$ cat config.mk
export PLATFORM = ihp-sg13g2
export DESIGN_NAME = control_fsm
export DESIGN_NICKNAME = d
export VERILOG_FILES = /design/src/rtl/control_fsm_pkg.sv /design/src/rtl/ctrl_opdecode.sv /design/src/rtl/control_fsm.sv
export SDC_FILE = /design/constraint.sdc
export NUM_CORES = 1
export LEC_CHECK = 0
export BUFFER_PORTS_ARGS = -buffer_cell sg13g2_buf_4
export CAP_MARGIN = 20
export CORE_AREA = 18 18 81 84
export CTS_BUF_LIST = sg13g2_buf_4 sg13g2_buf_8
export DETAILED_ROUTE_END_ITERATION = 10
export DIE_AREA = 0 0 99 102
export PLACE_DENSITY_LB_ADDON = 0.3
export SLEW_MARGIN = 20
export SYNTH_ARGS = -nofsm -noshare
export SYNTH_HDL_FRONTEND = slang
export SYNTH_SLANG_ARGS = --single-unit
$ cat constraint.sdc
create_clock -name Clk -period 1.1 [get_ports Clk]
set_clock_uncertainty 0.15 [all_clocks]
set_input_delay 0.165 -clock Clk [delete_from_list [all_inputs] [get_ports Clk]]
set_output_delay 0.165 -clock Clk [all_outputs]
set_load 0.02 [all_outputs]
$ cat src/rtl/control_fsm_pkg.sv
// rtl/control_fsm_pkg.sv - shared opcodes, state encoding, immediate and ALU codes for control_fsm
package control_fsm_pkg;

  // Instruction opcodes, Instr[31:26]
  localparam logic [5:0] OP_RTYPE = 6'b100000;
  localparam logic [5:0] OP_LI    = 6'b111000;
  localparam logic [5:0] OP_LUI   = 6'b111001;
  localparam logic [5:0] OP_ADDI  = 6'b110000;
  localparam logic [5:0] OP_ANDI  = 6'b110010;
  localparam logic [5:0] OP_ORI   = 6'b110011;
  localparam logic [5:0] OP_B     = 6'b111111;
  localparam logic [5:0] OP_BEQ   = 6'b010000;
  localparam logic [5:0] OP_BNE   = 6'b010001;
  localparam logic [5:0] OP_LB    = 6'b000011;
  localparam logic [5:0] OP_LW    = 6'b001111;
  localparam logic [5:0] OP_SB    = 6'b000111;
  localparam logic [5:0] OP_SW    = 6'b011111;

  // Controller states
  typedef enum logic [3:0] {
    S_INIT     = 4'd0,
    S_FETCH    = 4'd1,
    S_DECODE   = 4'd2,
    S_EXEC_R   = 4'd3,
    S_EXEC_I   = 4'd4,
    S_EXEC_BR  = 4'd5,
    S_MEM_ADDR = 4'd6,
    S_MEM_RD   = 4'd7,
    S_MEM_WR   = 4'd8,
    S_WB_ALU   = 4'd9,
    S_WB_MEM   = 4'd10
  } state_t;

  // Immediate extension modes
  localparam logic [1:0] IMM_SEXT      = 2'b00;
  localparam logic [1:0] IMM_ZEXT      = 2'b01;
  localparam logic [1:0] IMM_HI16      = 2'b10;
  localparam logic [1:0] IMM_SEXT_SHL2 = 2'b11;

  // ALU function codes
  localparam logic [3:0] ALU_ADD = 4'b0000;
  localparam logic [3:0] ALU_SUB = 4'b0001;
  localparam logic [3:0] ALU_AND = 4'b0010;
  localparam logic [3:0] ALU_OR  = 4'b0011;

endpackage

$ cat src/rtl/ctrl_opdecode.sv
// rtl/ctrl_opdecode.sv - combinational opcode classifier and datapath steering decode
module ctrl_opdecode
  import control_fsm_pkg::*;
#(
  parameter logic [3:0] ADD_FUNC = ALU_ADD,
  parameter logic [3:0] SUB_FUNC = ALU_SUB
) (
  input  logic [5:0] opcode,
  input  logic [3:0] func,
  output logic       is_r,
  output logic       is_imm,
  output logic       is_br,
  output logic       is_load,
  output logic       is_store,
  output logic       is_illegal,
  output logic       br_always,
  output logic       br_if_zero,
  output logic       br_if_nonzero,
  output logic       rf_b_sel,
  output logic       alu_bin_sel,
  output logic [1:0] immed_ctrl,
  output logic [3:0] alu_func,
  output logic       rf_wrdata_sel,
  output logic       byte_op
);

  // Classify the opcode and derive steering; unknown opcodes fall to illegal with all-zero steering
  always_comb begin
    is_r          = 1'b0;
    is_imm        = 1'b0;
    is_br         = 1'b0;
    is_load       = 1'b0;
    is_store      = 1'b0;
    is_illegal    = 1'b0;
    br_always     = 1'b0;
    br_if_zero    = 1'b0;
    br_if_nonzero = 1'b0;
    rf_b_sel      = 1'b0;
    alu_bin_sel   = 1'b0;
    immed_ctrl    = IMM_SEXT;
    alu_func      = ADD_FUNC;
    rf_wrdata_sel = 1'b0;
    byte_op       = 1'b0;
    case (opcode)
      OP_RTYPE: begin
        is_r     = 1'b1;
        alu_func = func;
      end
      // li and lui behave as addi; the datapath forces RF_A to zero for them
      OP_LI, OP_ADDI: begin
        is_imm      = 1'b1;
        alu_bin_sel = 1'b1;
      end
      OP_LUI: begin
        is_imm      = 1'b1;
        alu_bin_sel = 1'b1;
        immed_ctrl  = IMM_HI16;
      end
      OP_ANDI: begin
        is_imm      = 1'b1;
        alu_bin_sel = 1'b1;
        immed_ctrl  = IMM_ZEXT;
        alu_func    = ALU_AND;
      end
      OP_ORI: begin
        is_imm      = 1'b1;
        alu_bin_sel = 1'b1;
        immed_ctrl  = IMM_ZEXT;
        alu_func    = ALU_OR;
      end
      OP_B, OP_BEQ, OP_BNE: begin
        is_br         = 1'b1;
        rf_b_sel      = 1'b1;
        immed_ctrl    = IMM_SEXT_SHL2;
        alu_func      = SUB_FUNC;
        br_always     = (opcode == OP_B);
        br_if_zero    = (opcode == OP_BEQ);
        br_if_nonzero = (opcode == OP_BNE);
      end
      OP_LB, OP_LW: begin
        is_load       = 1'b1;
        alu_bin_sel   = 1'b1;
        rf_wrdata_sel = 1'b1;
        byte_op       = (opcode == OP_LB);
      end
      OP_SB, OP_SW: begin
        is_store    = 1'b1;
        alu_bin_sel = 1'b1;
        rf_b_sel    = 1'b1;
        byte_op     = (opcode == OP_SB);
      end
      default: begin
        is_illegal = 1'b1;
      end
    endcase
  end

endmodule

$ cat src/rtl/control_fsm.sv
// rtl/control_fsm.sv - multi-cycle instruction sequencer driving fetch, decode, ALU and memory controls
module control_fsm
  import control_fsm_pkg::*;
#(
  parameter logic [3:0] ADD_FUNC = 4'b0000,
  parameter logic [3:0] SUB_FUNC = 4'b0001
) (
  input  logic        Clk,
  input  logic        Reset,
  input  logic [31:0] Instr,
  input  logic        ALU_zero,
  output logic        IR_LdEn,
  output logic        PC_LdEn,
  output logic        PC_sel,
  output logic        RF_WrEn,
  output logic        RF_WrData_sel,
  output logic        RF_B_sel,
  output logic [1:0]  Immed_ctrl,
  output logic        ALU_Bin_sel,
  output logic [3:0]  ALU_func,
  output logic        MEM_WrEn,
  output logic        ByteOp
);

  state_t state_q;
  state_t state_d;

  logic       is_r, is_imm, is_br, is_load, is_store, is_illegal;
  logic       br_always, br_if_zero, br_if_nonzero;
  logic       dec_rf_b_sel, dec_alu_bin_sel, dec_rf_wrdata_sel, dec_byte_op;
  logic [1:0] dec_immed_ctrl;
  logic [3:0] dec_alu_func;
  logic       steer_en;
  logic       br_taken;

  // Only the opcode and the R-type function nibble steer control
  logic unused_instr_bits;
  assign unused_instr_bits = ^Instr[25:4];

  ctrl_opdecode #(
    .ADD_FUNC (ADD_FUNC),
    .SUB_FUNC (SUB_FUNC)
  ) u_opdecode (
    .opcode        (Instr[31:26]),
    .func          (Instr[3:0]),
    .is_r          (is_r),
    .is_imm        (is_imm),
    .is_br         (is_br),
    .is_load       (is_load),
    .is_store      (is_store),
    .is_illegal    (is_illegal),
    .br_always     (br_always),
    .br_if_zero    (br_if_zero),
    .br_if_nonzero (br_if_nonzero),
    .rf_b_sel      (dec_rf_b_sel),
    .alu_bin_sel   (dec_alu_bin_sel),
    .immed_ctrl    (dec_immed_ctrl),
    .alu_func      (dec_alu_func),
    .rf_wrdata_sel (dec_rf_wrdata_sel),
    .byte_op       (dec_byte_op)
  );

  assign br_taken = br_always | (br_if_zero & ALU_zero) | (br_if_nonzero & ~ALU_zero);

  // State register; reset abandons any instruction in flight
  always_ff @(posedge Clk) begin
    if (Reset) begin
      state_q <= S_INIT;
    end else begin
      state_q <= state_d;
    end
  end

  // Next-state selection and control outputs from the current state and latched instruction
  always_comb begin
    state_d       = state_q;
    IR_LdEn       = 1'b0;
    PC_LdEn       = 1'b0;
    PC_sel        = 1'b0;
    RF_WrEn       = 1'b0;
    MEM_WrEn      = 1'b0;
    // Instr is only valid from DECODE on, so steering stays quiet in INIT and FETCH
    steer_en      = (state_q != S_INIT) && (state_q != S_FETCH);
    RF_WrData_sel = steer_en & dec_rf_wrdata_sel;
    RF_B_sel      = steer_en & dec_rf_b_sel;
    Immed_ctrl    = steer_en ? dec_immed_ctrl : IMM_SEXT;
    ALU_Bin_sel   = steer_en & dec_alu_bin_sel;
    ALU_func      = steer_en ? dec_alu_func : 4'b0000;
    ByteOp        = steer_en & dec_byte_op;
    case (state_q)
      S_INIT: begin
        state_d = S_FETCH;
      end
      S_FETCH: begin
        IR_LdEn = 1'b1;
        state_d = S_DECODE;
      end
      S_DECODE: begin
        if (is_r) begin
          state_d = S_EXEC_R;
        end else if (is_imm) begin
          state_d = S_EXEC_I;
        end else if (is_br) begin
          state_d = S_EXEC_BR;
        end else if (is_load || is_store) begin
          state_d = S_MEM_ADDR;
        end else begin
          // Illegal opcode retires as a nop: step the PC and refetch
          PC_LdEn = is_illegal;
          state_d = S_FETCH;
        end
      end
      S_EXEC_R, S_EXEC_I: begin
        state_d = S_WB_ALU;
      end
      S_EXEC_BR: begin
        PC_LdEn = 1'b1;
        PC_sel  = br_taken;
        state_d = S_FETCH;
      end
      S_MEM_ADDR: begin
        state_d = is_load ? S_MEM_RD : S_MEM_WR;
      end
      S_MEM_RD: begin
        state_d = S_WB_MEM;
      end
      S_MEM_WR: begin
        MEM_WrEn = 1'b1;
        PC_LdEn  = 1'b1;
        state_d  = S_FETCH;
      end
      S_WB_ALU, S_WB_MEM: begin
        RF_WrEn = 1'b1;
        PC_LdEn = 1'b1;
        state_d = S_FETCH;
      end
      default: begin
        state_d = S_INIT;
      end
    endcase
  end

endmodule

Yosys cells after proc, flatten, opt, wreduce, memory -nomap -nowiden
Cells that the tools add are included.
{"block": "word_totals", "register_bits": 4, "input_bits": 35, "out_inout_bits": 15, "elab_cells": 81}
{"block": "classes", "bitwise": 9, "n_mux": 31, "reduce_logical": 16, "n_eq_ne": 24}
{"operator": "6-bit equality test, second input constant", "n": 7}
{"operator": "4-bit one-hot mux with 6 select lines", "n": 1}
{"operator": "1-bit 2-to-1 mux", "n": 19}
{"operator": "6-bit by 5-bit equality test with 1-bit output, second input constant", "n": 3}
{"operator": "4-bit by 3-bit equality test with 1-bit output, second input constant", "n": 4}
{"operator": "4-bit one-hot mux with 4 select lines", "n": 1}
{"operator": "5-bit OR reduction", "n": 3}
{"operator": "13-bit OR reduction", "n": 1}
{"operator": "4-bit equality test, second input constant", "n": 3}
{"operator": "3-bit 2-to-1 mux", "n": 4}
{"operator": "2-bit OR reduction", "n": 5}
{"operator": "9-bit OR reduction", "n": 1}
{"operator": "4-bit by 2-bit equality test with 1-bit output, second input constant", "n": 2}
{"operator": "4-bit 2-to-1 mux", "n": 2}
{"operator": "1-bit AND", "n": 6}
{"operator": "6-bit by 2-bit equality test with 1-bit output, second input constant", "n": 1}
{"operator": "6-bit by 3-bit equality test with 1-bit output, second input constant", "n": 1}
{"operator": "6-bit by 4-bit equality test with 1-bit output, second input constant", "n": 1}
{"operator": "2-bit one-hot mux with 3 select lines", "n": 1}
{"operator": "4-bit by 1-bit equality test with 1-bit output, second input constant", "n": 1}
{"operator": "4-bit zero test", "n": 1}
{"operator": "4-bit by 1-bit inequality test with 1-bit output, second input constant", "n": 1}
{"operator": "1-bit one-hot mux with 2 select lines", "n": 2}
{"operator": "4-bit nonzero test", "n": 1}
{"operator": "other kinds (7)", "n": 8}

Longest topological paths before layout
Gate-level depths: netlist of run 1.
{"block": "depth", "ltp_word": 9, "ltp_mapped": 6, "depth_no_buf": 5}

Cells and area by module
From an unflattened synthesis of run 1, not the netlist that was laid out.
{"block": "unflattened", "cells_unflattened": 130, "hier_area_um2": 1458.6}
{"module": "control_fsm", "n_inst": 1, "cells_each": 66, "seq_area_each_um2": 196.0, "area_per_inst_um2": 783.8}
{"module": "ctrl_opdecode", "n_inst": 1, "cells_each": 64, "seq_area_each_um2": 0.0, "area_per_inst_um2": 674.8}

Worst setup path after synthesis of run 1
OpenSTA, ideal clock, no wires.
{"block": "synth_timing", "kind": "reg-to-output", "from": "register state_q[0]", "to": "output PC_LdEn", "stages_incl_launch_ff": 6, "t_arrival_ns": 0.823, "n_path_buf": 1, "required_ns": 0.785, "slack_ns": -0.038, "path_cell_list": "dfrbpq_1 buf_2 nand2b_1 nor3_1 nand3_1 o21ai_1"}
{"block": "synth_via", "elab_chain_cells": 3, "word_cells_on_any_way": 7, "classes_between": "5 x eq/ne; 1 x mux; 1 x reduce/logical"}
{"item": "start, declared", "line": "control_fsm.sv:25", "rtl": "state_t state_q;"}
{"item": "start signal, assigned", "line": "control_fsm.sv:70", "rtl": "state_q <= state_d;"}
{"item": "4-bit equality test / 4-bit by 3-bit equality test with 1-bit output (equally long branches)", "line": "control_fsm.sv:90", "rtl": "case (state_q)"}
{"item": "4-bit OR reduction (no source line)"}
{"item": "1-bit one-hot mux with 2 select lines *", "line": "control_fsm.sv:90"}
{"item": "end, declared", "line": "control_fsm.sv:13", "rtl": "output logic PC_LdEn,"}
Mark *: on every way between the ends. The rest lies on a longest branch, timed or not.

Worst setup path after layout of run 1
Same ends and word-level chain as after synthesis.

==> out/metrics.csv, run 1 <==
metric,value,unit
outcome,"complete, but fails checks",
failing checks,setup timing,
clock tree buffer depth,2,
flop2flop setup slack,-0.07,ns
dpl cell area,1890,sq um
post-place setup slack,-0.148,ns
Leak,132,nW
RSZ-0062 raised after global routing,true,
Post-Syn Instances,104,
mux share of post-synthesis cell area,1.48,%
Core ar.,4010,sq um
Final Setup Violations,15,
Synth top area share,16.0,%
synthesized flop and latch total,4,
reg2reg start,state_q[0],
Worst EP arrival,0.91,ns
register area share after synthesis,16.0,%
"Slew Viols, Final",0,
Yosys top cell by area,dfrbpq_1,
Worst EP required,0.78,ns
final WL,3440,um
CTS Sinks,4,
Slew @ Worst Pin,0.221,ns
length of the first detailed-routing pass in iterations,4,
cell row count,17,
I/O pin total,50,
DRC Markers,0,
Synth area leaders,"dfrbpq_1 16%, buf_8 7.7%, nor2_1 7.7%",
root buf cell,buf_4,
Antenna Cells,0,
critical-path cell list,"buf_1, a21o_1, and2_1, o21ai_1, buf_4",
Final Hold Vio Count,0,
CP Buf/Inv Count,2,
Setup crit end kind,output port,
smallest hold slack,0.238,ns
CP Depth,5,
share of cells above drive strength 1,35.1,%
Top reg by flops,state_q,
syn avg cell area,11.8,sq um
vias per cell,5.08,
critical path's slowest cell,dfrbpq_2,
"Design Area, Final",2160,sq um
Worst Reg-to-Reg Cells,9,
tap cells,0,
max reg flops,4,
Power Density,296,nW/um^2
port bufs,27,
Num CTS Buffers,3,
Period minus WS final,1.22,ns
DPL Wire Length,2790,um
"top cells by count, synth","13 x nor2_1, 9 x a21oi_1, 8 x nor3_1, 6 x nand3_1",
simple-gate portion of the synthesized area,47.3,%
reg-to-reg endpoint,state_q[0],
Syn Std Cell Area,1230,sq um
clk slew on worst S/H paths,0.03,ns
most common cell in the netlist,nor2_1,
Post-synth top flop,dfrbpq_1,
pin count of the biggest net entering global routing,9,
Multi-input gate area,951,sq um
relative slew slack,91.2,%
crit-path max FO,8,
DR vias,940,
Layout Nets,222,
gr usage total,4.94,%
die area,10100,sq um
first-pass GRT wire length,5750,um
Skew-Pair Late Insertion Delay,0.15,ns
grt ovf,0,
final worst slack,-0.125,ns
Crit Path Category,reg2out,
Worst Setup SP,state_q[0],
max-fanout violation count,0,
Worst VDD drop,1290,uV
XOR/XNOR Fraction of Synth Area,3.55,%
compound-cell area share of the yosys netlist,18.5,%
fill count,245,
min-delay worst type,in2reg,
Max Freq,0.817,GHz
period utilization,111,%
antenna-violating nets left,0,
critical path startpoint category,register,
Initial Util,30.6,%
largest registers,state_q x4,
FF+latch area,203,sq um
max incr delay on CP,0.19,ns
dpl cells,170,
vias in the first global route,948,
Die Wd,99,um
First DRT Iteration DRCs,62,
synth unique cells,32,
CTS tree,done,
initial antenna violation count,0,
drt wl/cell,18.6,um
Non-Filler Instances,185,
Die Ht,102,um
YS warnings,1,
Critical Path End,PC_LdEn,
largest family of logic cells by synthesized area,simple AND/OR/NAND/NOR gates,
cell family with most CP delay,buffers and inverters,
P&R area growth vs syn,75.9,%
RePlAce Congestion,0.473,
H-tree Lvls,1,
Max-Cap Viols,0,
report_power, final:
part	internal [mW]	switching, mW
Sequential	0.216	0.00923
Combinational	0.145	0.135
Clock	0.0988	0.0358
cell families (layout without fill, tap and decap cells):
logic type	after synthesis	after routing
compound gates	22	22
xor+xnor	3	3
buf+inv	13	91
flops	4	4
mux	1	1
other cells	1	4
simple gates	60	60
cell type report:
class,instances,area share (%)
Tie cell,4,1.34
Multi-Input combinational cell,86,44.0
Clock buffer,3,2.02
Sequential cell,4,9.40
Timing Repair Buffer,83,42.0
Inverter,5,1.26
through the flow:
stage	setup TNS [ns]	total power [mW]	utilization, %
after detailed placement	-1.15	0.464	47.2
after global placement	-1.03	0.460	47.2
after CTS	-1.38	0.620	50.8
after global routing	-2.30	0.679	53.9
final	-1.31	0.640	53.9
after floorplan	-0.0271	0.357	-
placed cells by master (no fill, tap or decap), drive strengths merged, types with 2 or more instances in the layout:
cell    synthesis  final
or2             2      2
a221oi          2      2
dfrbpq          4      4
nand3           6      6
inv             5      5
a21oi           9      9
a21o            2      2
nor2           14     14
xnor2           2      2
buf             8     85
and2            6      6
nand2           4      4
nand4           4      4
nor3            9      9
o21ai           4      4
nand3b          2      2
nor4            2      2
tiehi           1      4
nor2b           4      4
a22oi           5      5
nand2b          4      4
worst min-delay path: stages:
cell and delay (ns):
buf_4 0.07, nand3_1 0.05, o21ai_1 0.05, a221oi_1 0.12, nor2_1 0.04
how the worst min path moves through the flow:
stage | start | to | slack (ns) | cells after the start
detailed placement | Reset | state_q[0] | 0.15 | 2
global route | Instr[30] | state_q[1] | 0.28 | 5
global placement | Reset | state_q[0] | 0.15 | 2
finish | Instr[30] | state_q[1] | 0.24 | 5
CTS | Instr[30] | state_q[1] | 0.23 | 5
floorplan | Reset | state_q[0] | 0.07 | 1
per-layer routing:
layer | GRT usage (%) | routed length (um) | up-vias
Metal5 | 0 | 0 | -
Metal4 | 0 | 78 | 0
Metal3 | 6.32 | 1180 | 22
Metal2 | 14.3 | 2180 | 385
Metal1 | - | - | 533
timing repair:
item / CTS / global route
hold endpoints to repair: 1 / 0
endpoints found under the setup margin: 15 / 17
resized for setup: 11 / 15
pin swaps: 5 / 10
setup buffers: 8 / 6
hold buffers: 1 / 0
cloned: 0 / 0
Power figures use the tool's default switching activity.
==> run 2: changes to the inputs <==
- PLACE_DENSITY: default -> 0.7
- PLACE_DENSITY_LB_ADDON: 0.3 -> default
==> run 2 against run 1 <==
Compared with the run above:
- the flow still finishes with violations (setup timing)
- die area unchanged
- sequential share of layout area is 0.45 points lower
- sequential power about the same
- maximum frequency shrank 6.4%
- worst hold slack better by 0.069 ns
- total power rose by 4.9%
- critical endpoint unchanged
- highest routed layer unchanged
==> out/metrics.csv, run 2 (same netlist as run 1, synthesis figures left out) <==
metric,value,unit,change
DR vias,1010,,was 940
H-tree Lvls,1,,unchanged
Multi-input gate area,962,sq um,was 951 sq um
dpl cells,167,,was 170
Util after Layout,56.6,%,was 53.9%
Hold Path Sink,state_q[2],,was state_q[1]
"most common cell after layout, fill and taps aside",buf_1,,unchanged
clock tree buffer depth,2,,unchanged
I/O pin total,50,,unchanged
Non-Filler Instances,197,,was 185
Num CTS Buffers,3,,unchanged
Die Wd,99,um,unchanged
final WL,3650,um,was 3440 um
Core ar.,4010,sq um,unchanged
setup TNS,-1.70,ns,was -1.31 ns
Seq pwr share,33.5,%,was 35.2%
grt ovf,0,,unchanged
Worst EP arrival,0.99,ns,was 0.91 ns
RSZ-0062 raised after global routing,true,,unchanged
power share of the combinational group,46.2,%,was 43.7%
Worst Reg-to-Reg Cells,10,,was 9
final worst slack,-0.208,ns,was -0.125 ns
port bufs,27,,unchanged
First DRT Iteration DRCs,68,,was 62
"Slew Viols, Final",0,,unchanged
initial antenna violation count,0,,unchanged
outcome,"complete, but fails checks",,unchanged
Psw,0.191,mW,was 0.180 mW
period utilization,119,%,was 111%
flop2flop setup slack,-0.10,ns,was -0.07 ns
CTS Sinks,4,,unchanged
clk slew on worst S/H paths,0.03,ns,about the same
Crit Path Category,reg2out,,unchanged
pin count of the biggest net entering global routing,9,,unchanged
Period minus WS final,1.31,ns,was 1.22 ns
smallest hold slack,0.307,ns,was 0.238 ns
Clock Power Share,20.3,%,was 21.1%
Final Setup Violations,15,,unchanged
crit-path max FO,3,,was 8
fill count,243,,was 245
critical path startpoint category,register,,unchanged
Final Hold Vio Count,0,,unchanged
share of cells above drive strength 1,35.0,%,was 35.1%
reg-to-reg endpoint,state_q[0],,unchanged
RePlAce Congestion,0.514,,was 0.473
Worst VDD drop,1400,uV,was 1290 uV
first-pass GRT wire length,5980,um,was 5750 um
Skew-Pair Late Insertion Delay,0.15,ns,about the same
cell row count,17,,unchanged
Power Density,296,nW/um^2,about the same
failing checks,setup timing,,unchanged
hold_sp,Instr[30],,unchanged
Setup crit end kind,output port,,unchanged
Slew @ Worst Pin,0.222,ns,was 0.221 ns
Die Ht,102,um,unchanged
drt wl/cell,18.5,um,was 18.6 um
DPL Wire Length,2730,um,was 2790 um
P&R area growth vs syn,84.8,%,was 75.9%
Initial Util,30.6,%,unchanged
Worst EP required,0.78,ns,about the same
vias in the first global route,1024,,was 948
Min-Delay Path Depth,6,,was 5
Max Freq,0.764,GHz,was 0.817 GHz
max reg flops,4,,unchanged
DRC Markers,0,,unchanged
root buf cell,buf_4,,unchanged
reg2reg start,state_q[0],,unchanged
Antenna Cells,0,,unchanged
antenna-violating nets left,0,,unchanged
Int Pwr,0.479,mW,was 0.460 mW
Leak,124,nW,was 132 nW
relative slew slack,91.1,%,was 91.2%
length of the first detailed-routing pass in iterations,4,,unchanged
tap cells,0,,unchanged
FF+latch area,203,sq um,unchanged
CTS tree,done,,unchanged
largest registers,state_q x4,,unchanged
Layout Nets,234,,was 222
max-fanout violation count,0,,unchanged
Top reg by flops,state_q,,unchanged
gr usage total,5.23,%,was 4.94%
"commonest cells after routing, fill and taps aside","55 x buf_1, 25 x buf_4, 11 x nor2_1, 9 x buf_2",,"was 46 x buf_1, 28 x buf_4, 11 x nor2_1, 6 x nand3_1, 6 x buf_2"
Max-Cap Viols,0,,unchanged
Net Sw Frac,28.5,%,was 28.1%
die area,10100,sq um,unchanged
vias per cell,5.13,,was 5.08
min-delay worst type,in2reg,,unchanged
-- run 2: worst max path at each step --
stage                          start       endpoint  slack (ns)  depth (start not counted)
final                     state_q[0]        PC_LdEn       -0.21                          6
after floorplan           state_q[0]        PC_LdEn       -0.02                          5
after global routing      state_q[0]        PC_LdEn       -0.26                          6
after detailed placement   Instr[27]  Immed_ctrl[0]       -0.14                          6
after global placement     Instr[27]  Immed_ctrl[0]       -0.14                          6
after CTS                 state_q[1]        PC_LdEn       -0.16                          5
-- run 2: timing repair --
action	in CTS	in global routing
gates resized for setup	21	12
setup buffers	21	11
setup endpoints to repair	15	18
hold buffers	1	0
pin swaps	14	12
hold endpoints to repair	1	0
-- run 2: final cells by class --
type                    instances  area share, %
repair buffers                 95           44.3
tie cells                       4           1.28
multi-input cells              86           42.4
inverters                       5           1.20
clock buffers                   3           1.92
flip-flops and latches          4           8.95
-- run 2: power by group through the flow --
stage | clock (mW) | sequential (mW) | combinational (mW)
after floorplan | 0 | 0.218 | 0.138
after global placement | 0 | 0.223 | 0.231
after detailed placement | 0 | 0.224 | 0.235
after CTS | 0.140 | 0.225 | 0.286
after global routing | 0.151 | 0.227 | 0.341
final | 0.136 | 0.225 | 0.310
-- run 2: per-stage QoR --
stage                     cell area (sq um)  power [mW]  setup WS (ns)
after floorplan                        1270       0.357        -0.0160
after global placement                 1860       0.454         -0.137
final                                  2270       0.671         -0.208
after detailed placement               1860       0.460         -0.141
after CTS                              2150       0.651         -0.162
after global routing                   2270       0.718         -0.260
-- run 2: critical path, stage by stage (launching register included) --
cell	delay [ns]
dfrbpq_2	0.19
nand2b_1	0.11
nor3_2	0.10
buf_1	0.09
nand3_1	0.07
o21ai_1	0.14
buf_4	0.15
-- run 2: metal layers --
metal | vias up | global-route usage (%) | wire [um]
Metal1 | 556 | - | -
Metal2 | 426 | 14.5 | 2060
Metal3 | 28 | 7.17 | 1430
Metal4 | 0 | 0 | 157
Metal5 | - | 0 | 0
